This design was run with a modified .lib file in place of the original IHP SG13G2 PDK's. Gate delays, capacitances and power were changed (see the excerpt below), so these are not the results of the original IHP SG13G2. The PDK's .lef, .gds and wire RC files are unchanged.

`src/rtl/noc_out_arbiter.sv`:
```
// Round-robin arbiter sharing one mesh output link between N requesters,
// with a single registered output stage (1-cycle latency, full throughput).
module noc_out_arbiter #(
  parameter int data_width  = 256,
  parameter int x_size      = 2,
  parameter int y_size      = 2,
  parameter int total_width = x_size + y_size + data_width,
  parameter int N           = 3
) (
  input  logic                     clk,
  input  logic                     rst,
  input  logic [N-1:0]             i_valid,
  input  logic [N*total_width-1:0] i_data,
  output logic [N-1:0]             o_ready,
  output logic                     o_valid,
  output logic [total_width-1:0]   o_data,
  input  logic                     i_ready,
  output logic [N-1:0]             o_grant,
  output logic [15:0]              o_flit_count
);

  localparam int PW = (N > 1) ? $clog2(N) : 1;

  // Handshake: a transfer happens on any edge where valid and ready are both
  // high; a sender keeps valid/data stable until it sees its ready high.

  logic [PW-1:0]          ptr;
  logic [PW-1:0]          win;
  logic                   found;
  logic                   load;
  logic [total_width-1:0] win_data;
  logic [PW-1:0]          ptr_next;

  assign load = ~o_valid | i_ready;

  // Cyclic search starting at ptr; first asserted requester wins.
  always_comb begin
    int cand;
    cand  = 0;
    found = 1'b0;
    win   = '0;
    for (int i = 0; i < N; i++) begin
      cand = int'(ptr) + i;
      if (cand >= N) cand = cand - N;
      if (!found && i_valid[cand]) begin
        found = 1'b1;
        win   = PW'(cand);
      end
    end
  end

  assign win_data = i_data[int'(win)*total_width +: total_width];
  assign ptr_next = (win == PW'(N-1)) ? '0 : win + PW'(1);

  always_comb begin
    o_ready = '0;
    if (!rst && load && found) o_ready[win] = 1'b1;
  end

  always_ff @(posedge clk) begin
    if (rst) begin
      o_valid      <= 1'b0;
      o_data       <= '0;
      o_grant      <= '0;
      ptr          <= '0;
      o_flit_count <= '0;
    end else begin
      if (o_valid && i_ready) o_flit_count <= o_flit_count + 16'd1;
      if (load) begin
        if (found) begin
          o_valid      <= 1'b1;
          o_data       <= win_data;
          o_grant      <= '0;
          o_grant[win] <= 1'b1;
          ptr          <= ptr_next;
        end else begin
          // Idle: drop valid, keep last data so o_data never glitches.
          o_valid <= 1'b0;
          o_grant <= '0;
        end
      end
    end
  end

endmodule

```
`config.mk`:
```
export PLATFORM = ihp-sg13g2
export DESIGN_NAME = noc_out_arbiter
export DESIGN_NICKNAME = d
export VERILOG_FILES = /design/src/rtl/noc_out_arbiter.sv
export SDC_FILE = /design/constraint.sdc
export NUM_CORES = 1
export LEC_CHECK = 0
export BUFFER_PORTS_ARGS = -buffer_cell sg13g2_buf_2
export CAP_MARGIN = 20
export CELL_PAD_IN_SITES_DETAIL_PLACEMENT = 1
export CELL_PAD_IN_SITES_GLOBAL_PLACEMENT = 1
export CORE_AREA = 24 24 344 347
export CTS_BUF_LIST = sg13g2_buf_16
export CTS_CLUSTER_SIZE = 6
export DETAILED_ROUTE_END_ITERATION = 12
export DIE_AREA = 0 0 368 371
export LIB_FILES = /design/modified/sg13g2_stdcell_typ_1p20V_25C.lib
export PLACE_DENSITY_LB_ADDON = 0.1
export SETUP_SLACK_MARGIN = 0.02
export SYNTH_ARGS = -nofsm -noshare
export SYNTH_HDL_FRONTEND = slang
export SYNTH_SLANG_ARGS = --single-unit
```
`constraint.sdc`:
```
create_clock -name clk -period 1.1 [get_ports clk]
set_input_delay 0.22 -clock clk [delete_from_list [all_inputs] [get_ports clk]]
set_output_delay 0.22 -clock clk [all_outputs]
set_load 0.05 [all_outputs]
```
`ihp-sg13g2_excerpts/config.mk`:
```
# Some lines of ihp-sg13g2/config.mk
# The design's config.mk overrides what is set with ?=.
export DONT_USE_CELLS += \
sg13g2_lgcp_1 \
sg13g2_sighold \
sg13g2_slgcp_1 \
sg13g2_dfrbp_2
export IO_PLACER_V ?= Metal2
export IO_PLACER_H ?= Metal3
export CORE_MARGIN ?= 17.5
export PLACE_DENSITY ?= 0.65
export MIN_ROUTING_LAYER    ?= Metal2
export MAX_ROUTING_LAYER    ?= Metal5
```
`ihp-sg13g2_excerpts/tech.lef`:
```
# Some lines of ihp-sg13g2/lef/sg13g2_tech.lef
LAYER Metal2
  TYPE ROUTING ;
  DIRECTION VERTICAL ;
  PITCH 0.48 ;
  WIDTH 0.20 ;
END Metal2
LAYER Metal3
  TYPE ROUTING ;
  DIRECTION HORIZONTAL ;
  PITCH 0.42 ;
  WIDTH 0.20 ;
END Metal3
LAYER Metal4
  TYPE ROUTING ;
  DIRECTION VERTICAL ;
  PITCH 0.48 ;
  WIDTH 0.20 ;
END Metal4
LAYER Metal5
  TYPE ROUTING ;
  DIRECTION HORIZONTAL ;
  PITCH 0.42 ;
  WIDTH 0.20 ;
END Metal5
# Some lines of ihp-sg13g2/lef/sg13g2_stdcell.lef
SITE CoreSite
  CLASS CORE ;
  SIZE 0.48 BY 3.78 ;
END CoreSite
```
`ihp-sg13g2_excerpts/setRC.tcl`:
```
# Some lines of ihp-sg13g2/setRC.tcl
# Resistance in kohm and capacitance in pF, per um of wire. Final timing uses extracted values instead.
set_layer_rc -layer Metal2 -resistance 2.53519E-03 -capacitance 1.69121E-04
set_layer_rc -layer Metal3 -resistance 1.54329E-03 -capacitance 1.82832E-04
set_layer_rc -layer Metal4 -resistance 6.31424E-04 -capacitance 1.66454E-04
set_layer_rc -layer Metal5 -resistance 6.84051E-04 -capacitance 8.57431E-05
set_wire_rc -signal -resistance 2.07259E-03 -capacitance 1.73072E-04
set_wire_rc -clock -resistance 2.48603E-03 -capacitance 1.44812E-04
```
`ihp-sg13g2_excerpts/modified/cells.lib`:
```
/* modified .lib (not the original values) */
/* Excerpt of the modified library that the flow read. Cells: for some kinds of gate, the type with
   the most total area after synthesis of run 1. Some cells of the worst setup path after synthesis
   of run 1 are included. Some of that path's arcs have their delay table, with only the index
   points near the path's slews and loads. Further tables are examples, with their first few index
   points only. Other cells, attributes and tables are omitted. */
/* /design/modified/sg13g2_stdcell_typ_1p20V_25C.lib (modified) */
library (sg13g2_stdcell_typ_1p20V_25C) {
  delay_model : table_lookup;
  capacitive_load_unit (1,pf);
  leakage_power_unit : "1pW";
  time_unit : "1ns";
  voltage_unit : "1V";
  nom_voltage : 1.2;
  power_lut_template (POWER_7x7ds1) {
    variable_1 : input_transition_time;
    variable_2 : total_output_net_capacitance;
  }
  lu_table_template (TIMING_DELAY_7x7ds1) {
    variable_1 : input_net_transition;
    variable_2 : total_output_net_capacitance;
  }
  power_lut_template (passive_POWER_7x1ds1) {
    variable_1 : input_transition_time;
  }
  cell (sg13g2_a21oi_1) {
    area : 9.072;
    cell_leakage_power : 131.649;
    pin (Y) {
      direction : "output";
      function : "!((A1*A2)+B1)";
      max_capacitance : 0.3;
      timing () {
        related_pin : "A1";
        timing_sense : negative_unate;
        timing_type : combinational;
        cell_rise (TIMING_DELAY_7x7ds1) {
          index_1 ("0.0186, 0.0966");
          index_2 ("0.001, 0.0234, 0.039");
          values ( \
            "0.032368, 0.123305, 0.185428", \
            "0.050127, 0.145702, 0.208117" \
          );
        }
      }
      internal_power () {
        related_pin : "B1";
        rise_power (POWER_7x7ds1) {
          index_1 ("0.0186, 0.0966");
          index_2 ("0.001, 0.0234, 0.039");
          values ( \
            "0.00171973, 0.00206285, 0.0020312", \
            "0.00167415, 0.00187201, 0.00190884" \
          );
        }
      }
    }
    pin (A1) {
      direction : "input";
      capacitance : 0.00379754;
    }
    pin (A2) {
      direction : "input";
      capacitance : 0.00384236;
    }
    pin (B1) {
      direction : "input";
      capacitance : 0.00362665;
    }
  }
  cell (sg13g2_buf_2) {
    area : 9.072;
    pin (X) {
      direction : "output";
      function : "A";
      max_capacitance : 0.6;
      timing () {
        related_pin : "A";
        timing_sense : positive_unate;
        timing_type : combinational;
        cell_fall (TIMING_DELAY_7x7ds1) {
          index_1 ("0.0186, 0.0966, 0.174");
          index_2 ("0.001, 0.0468");
          values ( \
            "0.0476172, 0.095603", \
            "0.0759164, 0.124916", \
            "0.094522, 0.145007" \
          );
        }
      }
    }
    pin (A) {
      direction : "input";
      capacitance : 0.00332646;
    }
  }
  cell (sg13g2_buf_8) {
    area : 23.5872;
    cell_leakage_power : 477.956;
    pin (X) {
      direction : "output";
      function : "A";
      max_capacitance : 2.4;
      timing () {
        related_pin : "A";
        timing_sense : positive_unate;
        timing_type : combinational;
        cell_fall (TIMING_DELAY_7x7ds1) {
          index_1 ("0.0186, 0.0966");
          index_2 ("0.001, 0.1872");
          values ( \
            "0.0491718, 0.100296", \
            "0.0781544, 0.130222" \
          );
        }
      }
    }
    pin (A) {
      direction : "input";
      capacitance : 0.0108785;
    }
  }
  cell (sg13g2_dfrbpq_1) {
    area : 48.9888;
    cell_leakage_power : 515.621;
    pin (Q) {
      direction : "output";
      function : "IQ";
      max_capacitance : 0.3;
      timing () {
        related_pin : "CLK";
        timing_sense : non_unate;
        timing_type : rising_edge;
        cell_rise (TIMING_DELAY_7x7ds1) {
          index_1 ("0.0186, 0.0966");
          index_2 ("0.001, 0.0234");
          values ( \
            "0.0953503, 0.135149", \
            "0.118269, 0.158418" \
          );
        }
      }
    }
    pin (CLK) {
      direction : "input";
      capacitance : 0.0026035;
      internal_power () {
        rise_power (passive_POWER_7x1ds1) {
          index_1 ("0.0186, 0.0966, 0.174");
          values ( \
            "0.00706995, 0.00682272, 0.00683962" \
          );
        }
      }
    }
    pin (D) {
      direction : "input";
      capacitance : 0.00133444;
    }
    pin (RESET_B) {
      direction : "input";
      capacitance : 0.00478146;
    }
    ff (IQ,IQN) {
      clear : "RESET_B'";
      clocked_on : "CLK";
      next_state : "D";
    }
  }
  cell (sg13g2_inv_1) {
    area : 5.4432;
    cell_leakage_power : 71.1936;
    pin (Y) {
      direction : "output";
      function : "!(A)";
      max_capacitance : 0.3;
      timing () {
        related_pin : "A";
        timing_sense : negative_unate;
        timing_type : combinational;
        cell_rise (TIMING_DELAY_7x7ds1) {
          index_1 ("0.0186, 0.0966, 0.174");
          index_2 ("0.001, 0.0234");
          values ( \
            "0.0213873, 0.0882928", \
            "0.0414267, 0.132474", \
            "0.0514377, 0.167471" \
          );
        }
      }
    }
    pin (A) {
      direction : "input";
      capacitance : 0.00344094;
    }
  }
  cell (sg13g2_mux2_1) {
    area : 18.144;
    cell_leakage_power : 364.582;
    pin (X) {
      direction : "output";
      function : "(!S*A0)+(S*A1)";
      max_capacitance : 0.3;
      timing () {
        related_pin : "A0";
        timing_sense : positive_unate;
        timing_type : combinational;
        cell_rise (TIMING_DELAY_7x7ds1) {
          index_1 ("0.0186, 0.0966, 0.174");
          index_2 ("0.001, 0.0234, 0.039");
          values ( \
            "0.0653205, 0.123709, 0.160411", \
            "0.0946831, 0.153347, 0.190128", \
            "0.114664, 0.174066, 0.210966" \
          );
        }
      }
    }
    pin (A0) {
      direction : "input";
      capacitance : 0.00250249;
    }
    pin (A1) {
      direction : "input";
      capacitance : 0.00259615;
    }
    pin (S) {
      direction : "input";
      capacitance : 0.00454528;
    }
  }
  cell (sg13g2_nand2_1) {
    area : 7.2576;
    cell_leakage_power : 104.807;
    pin (Y) {
      direction : "output";
      function : "!(A*B)";
      max_capacitance : 0.3;
      timing () {
        related_pin : "A";
        timing_sense : negative_unate;
        timing_type : combinational;
        cell_rise (TIMING_DELAY_7x7ds1) {
          index_1 ("0.0186, 0.0966");
          index_2 ("0.001, 0.0234, 0.039");
          values ( \
            "0.0134036, 0.0512476, 0.0767566", \
            "0.0257863, 0.0764127, 0.102832" \
          );
        }
      }
    }
    pin (A) {
      direction : "input";
      capacitance : 0.00297251;
    }
    pin (B) {
      direction : "input";
      capacitance : 0.00306746;
    }
  }
  cell (sg13g2_nor3_1) {
    area : 9.072;
    cell_leakage_power : 77.0181;
    pin (Y) {
      direction : "output";
      function : "!(A+B+C)";
      max_capacitance : 0.3;
      timing () {
        related_pin : "B";
        timing_sense : negative_unate;
        timing_type : combinational;
        cell_rise (TIMING_DELAY_7x7ds1) {
          index_1 ("0.0186, 0.0966");
          index_2 ("0.0234, 0.039, 0.0648");
          values ( \
            "0.26206, 0.394721, 0.61318", \
            "0.289927, 0.422945, 0.642101" \
          );
        }
      }
    }
    pin (A) {
      direction : "input";
      capacitance : 0.00358307;
    }
    pin (B) {
      direction : "input";
      capacitance : 0.00359649;
    }
    pin (C) {
      direction : "input";
      capacitance : 0.00344952;
    }
  }
  cell (sg13g2_o21ai_1) {
    area : 9.072;
    cell_leakage_power : 127.906;
    pin (Y) {
      direction : "output";
      function : "!((A1+A2)*B1)";
      max_capacitance : 0.3;
      timing () {
        related_pin : "A2";
        timing_sense : negative_unate;
        timing_type : combinational;
        cell_fall (TIMING_DELAY_7x7ds1) {
          index_1 ("0.0186, 0.0966, 0.174");
          index_2 ("0.001, 0.0234");
          values ( \
            "0.0330308, 0.112285", \
            "0.0525551, 0.141742", \
            "0.0632279, 0.166028" \
          );
        }
      }
      internal_power () {
        related_pin : "B1";
        rise_power (POWER_7x7ds1) {
          index_1 ("0.0186, 0.0966");
          index_2 ("0.001, 0.0234");
          values ( \
            "0.00124282, 0.0016197", \
            "0.00113027, 0.00144649" \
          );
        }
      }
    }
    pin (A1) {
      direction : "input";
      capacitance : 0.00279839;
    }
    pin (A2) {
      direction : "input";
      capacitance : 0.0027727;
    }
    pin (B1) {
      direction : "input";
      capacitance : 0.00266399;
    }
  }
  cell (sg13g2_or3_1) {
    area : 12.7008;
    cell_leakage_power : 124.361;
    pin (X) {
      direction : "output";
      function : "(A+B+C)";
      max_capacitance : 0.3;
      timing () {
        related_pin : "A";
        timing_sense : positive_unate;
        timing_type : combinational;
        cell_rise (TIMING_DELAY_7x7ds1) {
          index_1 ("0.0186, 0.0966");
          index_2 ("0.001, 0.0234");
          values ( \
            "0.0464806, 0.0951818", \
            "0.0759182, 0.124903" \
          );
        }
      }
    }
    pin (A) {
      direction : "input";
      capacitance : 0.00326873;
    }
    pin (B) {
      direction : "input";
      capacitance : 0.00318481;
    }
    pin (C) {
      direction : "input";
      capacitance : 0.00302788;
    }
  }
  cell (sg13g2_tiehi) {
    area : 7.2576;
    cell_leakage_power : 66.776;
    pin (L_HI) {
      direction : "output";
      function : "1";
    }
  }
  cell (sg13g2_xor2_1) {
    area : 14.5152;
    cell_leakage_power : 240.262;
    pin (X) {
      direction : "output";
      function : "(A^B)";
      max_capacitance : 0.3;
      timing () {
        related_pin : "A";
        timing_sense : non_unate;
        timing_type : combinational;
        cell_rise (TIMING_DELAY_7x7ds1) {
          index_1 ("0.0186, 0.0966");
          index_2 ("0.001, 0.0234, 0.039");
          values ( \
            "0.0534408, 0.173507, 0.25574", \
            "0.079479, 0.203628, 0.286129" \
          );
        }
      }
    }
    pin (A) {
      direction : "input";
      capacitance : 0.00551546;
    }
    pin (B) {
      direction : "input";
      capacitance : 0.00493019;
    }
  }
}
```
The following results are with the modified .lib, not the original.
## Word level (Yosys, flattened, before mapping)

Cells that the tools add are included.

| word-level totals | value |
|---|---|
| register bits | 282 |
| bits in latches | 0 |
| RAM bits | 0 |
| ROM bits | 0 |
| input bits | 786 |
| output and inout bits | 283 |
| logic and storage cells | 59 |
| memories | 0 |

| cells by class | value |
|---|---|
| add/subtract/negate cells | 7 |
| multipliers | 1 |
| divide/modulo/power cells | 0 |
| magnitude comparators | 8 |
| equality and inequality tests | 1 |
| shifts and indexed selects | 1 |
| muxes and demuxes | 24 |
| bitwise logic cells | 2 |
| reduce and logical (&&, ||, !) cells | 10 |

Operator list:

| operator | number |
|---|---|
| 780-bit by 12-bit variable part select with 260-bit output | 1 |
| 32-bit by 4-bit less-than comparator with 1-bit output (second input constant) | 3 |
| 32-bit 2-to-1 mux | 3 |
| 16-bit by 1-bit adder with 16-bit output (second input constant) | 1 |
| 1-bit 2-to-1 mux | 11 |
| 2-bit by 7-bit multiplier with 9-bit output (second input constant) | 1 |
| 2-bit 2-to-1 mux | 4 |
| 3-bit by 2-bit subtractor with 4-bit output (second input constant) | 2 |
| 1-bit binary-select mux with 2-bit select | 3 |
| 3-bit by 2-bit greater-or-equal comparator with 1-bit output (second input constant) | 2 |
| 1-bit logical AND | 6 |
| 3-bit 2-to-1 mux | 2 |
| 2-bit by 1-bit adder with 3-bit output (second input constant) | 1 |
| 2-bit by 2-bit adder with 3-bit output (second input constant) | 1 |
| 1-bit logical NOT | 3 |
| 2-bit by 3-bit less-than comparator with 1-bit output (second input constant) | 1 |
| 2-bit by 2-bit subtractor with 3-bit output (second input constant) | 1 |
| 2-bit by 1-bit adder with 2-bit output (second input constant) | 1 |
| 1-bit demux with 2-bit select | 1 |
| 2-bit equality test (second input constant) | 1 |
| 2-bit by 1-bit greater-or-equal comparator with 1-bit output (second input constant) | 1 |
| 2-bit greater-or-equal comparator (second input constant) | 1 |
| 2-bit AND reduction | 1 |
| 1-bit NOT | 1 |
| 1-bit bitwise OR | 1 |

## Logic depth before layout (Yosys ltp)

Gate-level depths: netlist of run 1.

| logic depth | value |
|---|---|
| depth after elaboration | 17 |
| mapped depth | 9 |
| gate-level depth less buffers | 5 |

## Least setup slack after synthesis of run 1

Ideal clock, no wire load.

| timing path | value |
|---|---|
| path kind | input-to-output |
| start point | input port i_valid[0] |
| end point | output port o_ready[2] |
| arrival time | 0.988 ns |
| required time | 0.880 ns |
| slack | -0.108 ns |
| stages on the path | 5 |
| path buffers | 2 |
| path through | a21oi_1 o21ai_1 buf_8 buf_2 nor3_1 |

| between the ends | value |
|---|---|
| longest elaborated chain between the ends | 15 |
| elaborated cells between the ends (all ways) | 26 |
| classes of those cells | order compare: 2; mux: 18; reduce/logical: 6 |

Ends and longest elaborated chain:

| element | line | text |
|---|---|---|
| start: declaration | 12 | `input logic [N-1:0] i_valid,` |
| 1-bit binary-select mux with 2-bit select | 45 | `if (!found && i_valid[cand]) begin` |
| 1-bit 2-to-1 mux (not written as such) (2 in series) | 45 |  |
| 1-bit 2-to-1 mux | 45 |  |
| 1-bit logical NOT | 45 |  |
| 1-bit logical AND | 45 |  |
| 1-bit 2-to-1 mux | 45 |  |
| 1-bit logical NOT | 45 |  |
| 1-bit logical AND | 45 |  |
| 2-bit 2-to-1 mux | 45 |  |
| 2-bit by 3-bit less-than comparator with 1-bit output (not written as such) or 2-bit by 1-bit greater-or-equal comparator with 1-bit output (tied branches) | 57 | `if (!rst && load && found) o_ready[win] = 1'b1;` |
| 1-bit logical AND (not written as such) | 57 |  |
| 1-bit 2-to-1 mux (not written as such) | 57 |  |
| 1-bit demux with 2-bit select | 57 |  |
| 3-bit 2-to-1 mux * | 57 |  |
| end: declaration | 14 | `output logic [N-1:0] o_ready,` |

Every way passes the cells marked *; elsewhere a longest branch is shown, timed or not. The select of a mux whose other input is x is not followed.

## Worst setup path after layout of run 1

| timing path | value |
|---|---|
| start point | register ptr[0] |
| end point | output port o_ready[1] |

| between the ends | value |
|---|---|
| longest elaborated chain between the ends | 17 |
| elaborated cells between the ends (all ways) | 37 |
| classes of those cells | add/sub: 5; order compare: 5; mux: 21; reduce/logical: 6 |

Ends and longest elaborated chain:

| element | line | text |
|---|---|---|
| start: declaration | 27 | `logic [PW-1:0] ptr;` |
| start signal: assignment | 75 | `ptr <= ptr_next;` |
| branches (longest 16 deep; another with 3-bit by 2-bit subtractor with 4-bit output) | - |  |
| 3-bit 2-to-1 mux * | 57 |  |

Mark *: on every way between the ends. The select of a mux whose other input is x is not followed.

## Use of the excerpt's cells after synthesis of run 1

Cells by type:

| cell | number | area (um2) |
|---|---|---|
| dfrbpq_1 | 282 | 13814.8 |
| o21ai_1 | 522 | 4735.6 |
| a21oi_1 | 263 | 2385.9 |
| nor3_1 | 262 | 2376.9 |
| nand2_1 | 267 | 1937.8 |
| buf_8 | 40 | 943.5 |
| buf_2 | 83 | 753.0 |
| xor2_1 | 11 | 159.7 |
| inv_1 | 6 | 32.7 |
| mux2_1 | 1 | 18.1 |
| or3_1 | 1 | 12.7 |
| tiehi | 1 | 7.3 |
| types not in the excerpt (16) | 401 | 3505.4 |
| total | 2140 | 30683.3 |

## Slew, load and delay along the worst setup path after synthesis of run 1

Ideal clock, no wire load.

| start of the path | value |
|---|---|
| path kind | input-to-output |
| arrival at the input port | 0.2200 ns |

Arc by arc:

| cell | timing arc | edge in and out | input slew (ns) | load capacitance (pF) | arc delay (ns) |
|---|---|---|---|---|---|
| a21oi_1 | A1 -> Y | fall -> rise | 0.0000 | 0.0029 | 0.0359 |
| o21ai_1 | A2 -> Y | rise -> fall | 0.0356 | 0.0107 | 0.0726 |
| buf_8 | A -> X | fall -> fall | 0.0695 | 0.0582 | 0.0840 |
| buf_2 | A -> X | fall -> fall | 0.0300 | 0.0272 | 0.0793 |
| nor3_1 | B -> Y | fall -> rise | 0.0420 | 0.0500 | 0.4964 |

| at the end point | value |
|---|---|
| arrival time | 0.9880 ns |
| required time | 0.8800 ns |
| slack | -0.1080 ns |

The following results are with the modified .lib, not the original.
==> results of run 1 <==
## critical path, delay by kind of cell, from the launching register on
family / cells / cell delay [ps]
flip-flops: 1 / 130
AO/OA/AOI/OAI: 1 / 120
AND/OR/NAND/NOR: 3 / 200
buffers and inverters: 2 / 190
## Yosys cell counts
master,count
inv_1,6
a21oi_1,263
nor3_2,2
nor2_1,282
buf_4,56
o21ai_1,522
buf_1,29
or3_1,1
nand3b_1,2
nand4_1,3
mux2_1,1
buf_2,83
a22oi_1,1
nor4_2,1
nand2_1,267
dfrbpq_1,282
buf_8,40
nor3_1,262
nand2b_1,4
tiehi,1
nor2b_1,3
nand3_1,5
buf_16,1
nor2b_2,1
nor2_2,2
xor2_1,11
xnor2_1,5
a21o_1,4
## power by group
group / switching, mW / total, mW / internal (mW)
clock: 4.10 / 11.0 / 6.94
sequential: 0.390 / 10.1 / 9.71
combinational: 4.74 / 7.26 / 2.52
total: 9.23 / 28.4 / 19.2
## cell families (layout without fill, tap and decap cells)
logic type | Yosys count | count (layout)
AOI/OAI and AO/OA | 790 | 790
DFF | 282 | 282
other | 1 | 283
buffers and inverters | 215 | 1555
xor gates and xnor gates | 16 | 16
muxes | 1 | 1
and+or+nand+nor | 835 | 835
## registers in the layout, indices dropped and copies added, names as in the netlist
| name | flops |
|---|---|
| o_flit_count | 16 |
| ptr | 2 |
| o_grant | 3 |
| o_valid | 1 |
| o_data | 260 |
## final timing paths
kind / startpoint / end / slack [ps] / cells past startpoint
setup / recovery: ptr[0] / o_ready[1] / 0.07 / 6
hold / removal: rst / o_grant[2] / 130 / 2
setup reg to reg: ptr[0] / o_data[17] / 30 / 11
hold reg to reg: o_data[229] / o_data[229] / 170 / 2
## layout make-up
cell class                      instances  area, µm²
Antenna cell                            1       5.44
Timing Repair Buffer                 1492      15300
Sequential cell                       282      13800
Fill cell                            7495      53700
Multi-Input combinational cell       1642      14100
Inverter                                6       32.7
Tie cell                              282       2050
Clock buffer                           57       2590
## stage by stage
step | total power, mW | area, µm²
after CTS | 28.3 | 47600
after global routing | 29.4 | 47900
final | 28.4 | 47900
after floorplan | 13.8 | 32700
after detailed placement | 17.2 | 44800
after global placement | 17.1 | 44800
## repair_timing
action                                  4_1_cts  5_1_grt
endpoints found under the setup margin       14      219
pin swaps                                     3       14
resized for setup                            15       36
setup buffers                                19       12
## layer usage
layer   vias up  part of all wire
Metal5        -           0.00070
Metal4        8             0.034
Metal3      521              0.47
Metal2    10500              0.49
Metal1    10600                 -
==> results.toml, run 1 <==
[critical_path]
crit_required_ps = 880
slowest_delay_ps = 130
worst-setup-path-type = "reg -> out"
end_kind = "output pin"
crit_arrival_ps = 880
crit_fanout = 6
crit_path_cell_trace = "nor2b_2 > o21ai_1 > buf_4 > nand3b_1 > nor2_2 > buf_8"
start_kind = "flop"
slowest_stage = "dfrbpq_2"

[die]
die_area_um2 = 137000
io_pins = 1069
initial_core_util = 0.302
die-height_um = 371
tap-cell-count = 0
core_area_um2 = 102000
die_w_um = 368
row_count = 84

[clock_network]
path_clk_slew_ps = 20
hold_buffers = 0
insertion_delay_ps = 240
root_buffer = "buf_16"
cts_buffer_depth = 3
cts_max_level = 3
cts_tree = "done"
cts_made_buffers = 56
cts_num_sinks = 282

[global_route]
grt_max_degree = 9
grt_first_pass_wirelength_mm = 209
grt_util_metal2 = 0.330
grtUsagemetal3 = 0.245
use_metal4 = 0.00553
grt_remaining_overflow = 0
track_usage = 0.143
top_usage_layer = "Metal2"
grt_pass1_vias = 22800
antenna_found_initial = 1

[routing]
drtIter0Drc = 1331
wl_metal3_mm = 74.0
drt-vias-per-instance = 5.74
wl_metal2_mm = 76.7
vias = 21600
wire_per_inst_um = 41.5
drc = 0
drtPass1Iterations = 5
wl_metal4_mm = 5.32
wl_mm = 156
drt.antenna.violating_nets = 0

[timing]
worstMarginPinSlew_ps = 251
fmax_mhz = 909
max_slew_margin = 0.900
setup_viol = 0
hold_ws_ps = 132
final.setup.tns_ps = 0
grt_setup_unrepaired = "true"
finClkSkew_ps = 13.6
setup_ws_ps = 0.0693
drv_fanout = 0
fin_crit_ps = 1100
final_max_slew_viol_count = 0
hold_viol = 0
period_share = 1.00

[final_layout]
syn2layout_area_growth_pct = 56.0
final_common_cell = "buf_2"
fin_util = 0.471
final_cell_mix = "buf_2, o21ai_1, tiehi"
drive_gt1_frac = 0.365
finalNetCount = 4548
fin_cells = 3762

[logic_synthesis]
synth_top_area_frac = 0.450
yosys-mux-area-fraction = 0.000591
synth_cell_types = 28
synth_comb_area_leader = "compound AO/OA/AOI/OAI gates"
synthSimpleGateAreaFrac = 0.216
avgSynthCellArea_um2 = 14.3
ys_seq_elements = 282
synth_top_cell_by_area = "dfrbpq_1"
syn-cell-area_um2 = 30700
synth_xor_area_frac = 0.00757
synth_seq_area_share = 0.450
netlist_top_cells_area = "dfrbpq_1, o21ai_1, a21oi_1"
yosys_warnings = 1
synth-compound-area-share = 0.234
synth_cells = 2140

[placed_design]
dp.cells = 3681
hpwl_mm = 137
portBuffers = 1068
gp_congestion = 0.699
place_ws_ps = -238

[worst_hold_path]
hold_path.class = "in -> reg"

[pwr]
power.density_nw_per_um2 = 594
power.leakage_nw = 3580
peakVddDrop_v = 0.0209

[outcome]
status = "complete, no violations"

[run]
cap_viol_max_count = 0
(Power assumes the default switching activity.)
==> inputs of run 2 (changes only) <==
--- a/config.mk
+++ b/config.mk
@@ -16,6 +16,7 @@
 export DIE_AREA = 0 0 368 371
 export LIB_FILES = /design/modified/sg13g2_stdcell_typ_1p20V_25C.lib
 export PLACE_DENSITY_LB_ADDON = 0.1
+export REMOVE_ABC_BUFFERS = 1
 export SETUP_SLACK_MARGIN = 0.02
 export SYNTH_ARGS = -nofsm -noshare
 export SYNTH_HDL_FRONTEND = slang
The following results are with the modified .lib, not the original.
==> run 2 against run 1 <==
  * The run now ends with setup timing unresolved
  * Cell area barely moved
  * First-iteration DRC count rose by 2.4%
  * Cell count rose by 0.19%
  * Worst hold slack improved by 22 ps
==> results.toml, run 2 (same netlist as run 1, synthesis figures left out) <==
[die]
die_w_um = 368
die_area_um2 = 137000
tap-cell-count = 0
die-height_um = 371
io_pins = 1069
core_area_um2 = 102000
initial_core_util = 0.302
row_count = 84

[global_route]
grtUsagemetal3 = 0.235
antenna_found_initial = 1
grt_remaining_overflow = 0
grt_first_pass_wirelength_mm = 211
use_metal4 = 0.00930
grt_max_degree = 9
top_usage_layer = "Metal2"
track_usage = 0.144
grt_pass1_vias = 23100
grt_util_metal2 = 0.344

[run]
cap_viol_max_count = 0

[placed_design]
place_area_um2 = 44900
portBuffers = 1068
hpwl_mm = 139
gp_congestion = 0.689

[clock_network]
cts_made_buffers = 56
root_buffer = "buf_16"
path_clk_slew_ps = 20
cts_num_sinks = 282
cts_max_level = 3
cts_buffer_depth = 3
cts_tree = "done"
insertion_delay_ps = 230

[pwr]
peakVddDrop_v = 0.0140
seqPwrFrac = 0.357
switching_share = 0.325
power.leakage_nw = 3580
internal-power_mw = 19.2
power.density_nw_per_um2 = 592
clkPwrFrac = 0.385
comb_power_share = 0.259
power_switching_mw = 9.21

[critical_path]
critPathLaunch = "ptr[0]"
r2r_cells = 13
end_kind = "flop"
r2r-end = "o_data[188]"
reg2reg_from = "ptr[0]"
start_kind = "flop"
crit_fanout = 8
reg2reg_setup_slack_ps = -6
crit_required_ps = 1250
worst-setup-path-type = "reg -> reg"
crit_arrival_ps = 1250

[worst_hold_path]
min_from = "i_data[238]"
holdPathEnd = "o_data[238]"
hold_path.class = "in -> reg"
hold_depth = 3

[timing]
fin_crit_ps = 1110
drv_fanout = 0
hold_viol = 0
final.setup.tns_ps = -6.28
setup_ws_ps = -6.28
max_slew_margin = 0.911
grt_setup_unrepaired = "true"
setup_viol = 1
fmax_mhz = 904
worstMarginPinSlew_ps = 222
period_share = 1.01
final_max_slew_viol_count = 0
finClkSkew_ps = 6.84

[routing]
wire_per_inst_um = 41.9
drt-vias-per-instance = 5.79
drt.antenna.violating_nets = 0
vias = 21800
drtPass1Iterations = 5
drtIter0Drc = 1363
drc = 0
wl_mm = 158

[final_layout]
largestRegisters = "o_data x260, o_flit_count x16, o_grant x3"
num_antenna_cells = 0
finalNetCount = 4556
final_cell_area_um2 = 47900
final_common_cell = "buf_2"
drive_gt1_frac = 0.376
syn2layout_area_growth_pct = 56.1
top_register = "o_data"
largest_reg_flops = 260
fin_util = 0.472
final_cell_mix = "buf_2, o21ai_1, tiehi"

[outcome]
status = "finished with violations"
violations = "setup timing"
==> run 2: cell count changes in the layout (fill, tap and decap cells not counted), sizes merged <==
| cell | change |
|---|---|
| antennanp | -1 |
| buf | +8 |
==> run 2: what timing repair did <==
| item | in CTS | in global routing |
|---|---|---|
| resized for setup | 21 | 28 |
| hold buffers | 0 | 0 |
| setup endpoints to repair | 64 | 228 |
| hold endpoints to repair | 0 | 0 |
| cloned | 0 | 0 |
| setup buffers | 14 | 4 |
| pin swaps | 8 | 13 |
==> run 2: worst max-delay path by stage <==
stage	endpoint
2_1_floorplan	ptr[0]
3_3_place_gp	o_ready[1]
3_5_place_dp	o_data[176]
4_1_cts	o_ready[1]
5_1_grt	o_data[57]
6_report	o_data[188]
==> run 2: worst max-delay path, stage by stage (launching register included) <==
cell and delay [ps]:
dfrbpq_2 130, nor2b_1 100, a21oi_1 30, a22oi_1 80, buf_1 70, buf_1 50
buf_1 50, buf_1 60, buf_1 60, buf_4 100, buf_4 90, buf_8 70
nor2_1 40, o21ai_1 90
==> run 2: power groups by stage <==
stage	clock (mW)	sequential, mW	combinational, mW
2_1_floorplan	0	11.7	2.58
3_3_place_gp	0	10.1	7.09
3_5_place_dp	0	10.2	7.18
4_1_cts	11.0	10.1	7.25
5_1_grt	11.4	10.2	7.82
6_report	10.9	10.1	7.34
==> run 2: layout make-up <==
class / count / area [µm²]
multi-input combinational: 1642 / 14100
clock buffer: 57 / 2590
fill: 7486 / 53600
tie: 282 / 2050
timing repair buffer: 1500 / 15300
sequential: 282 / 13800
inverter: 6 / 32.7
==> run 2: stage by stage <==
step	hold WS, ps	worst slack, ps	cells	power (mW)
floorplan	206	-7620	2212	14.3
finish	154	-6.28	3769	28.4
global route	105	-95.8	3769	29.4
detailed placement	170	-265	3695	17.3
CTS	92.7	-46.2	3766	28.4
global placement	167	-213	3693	17.2
==> run 2: routing by layer <==
layer   share of wire  routed length [µm]
Metal4          0.041                6520
Metal5         0.0028                 442
Metal2           0.51               79800
Metal3           0.45               71100
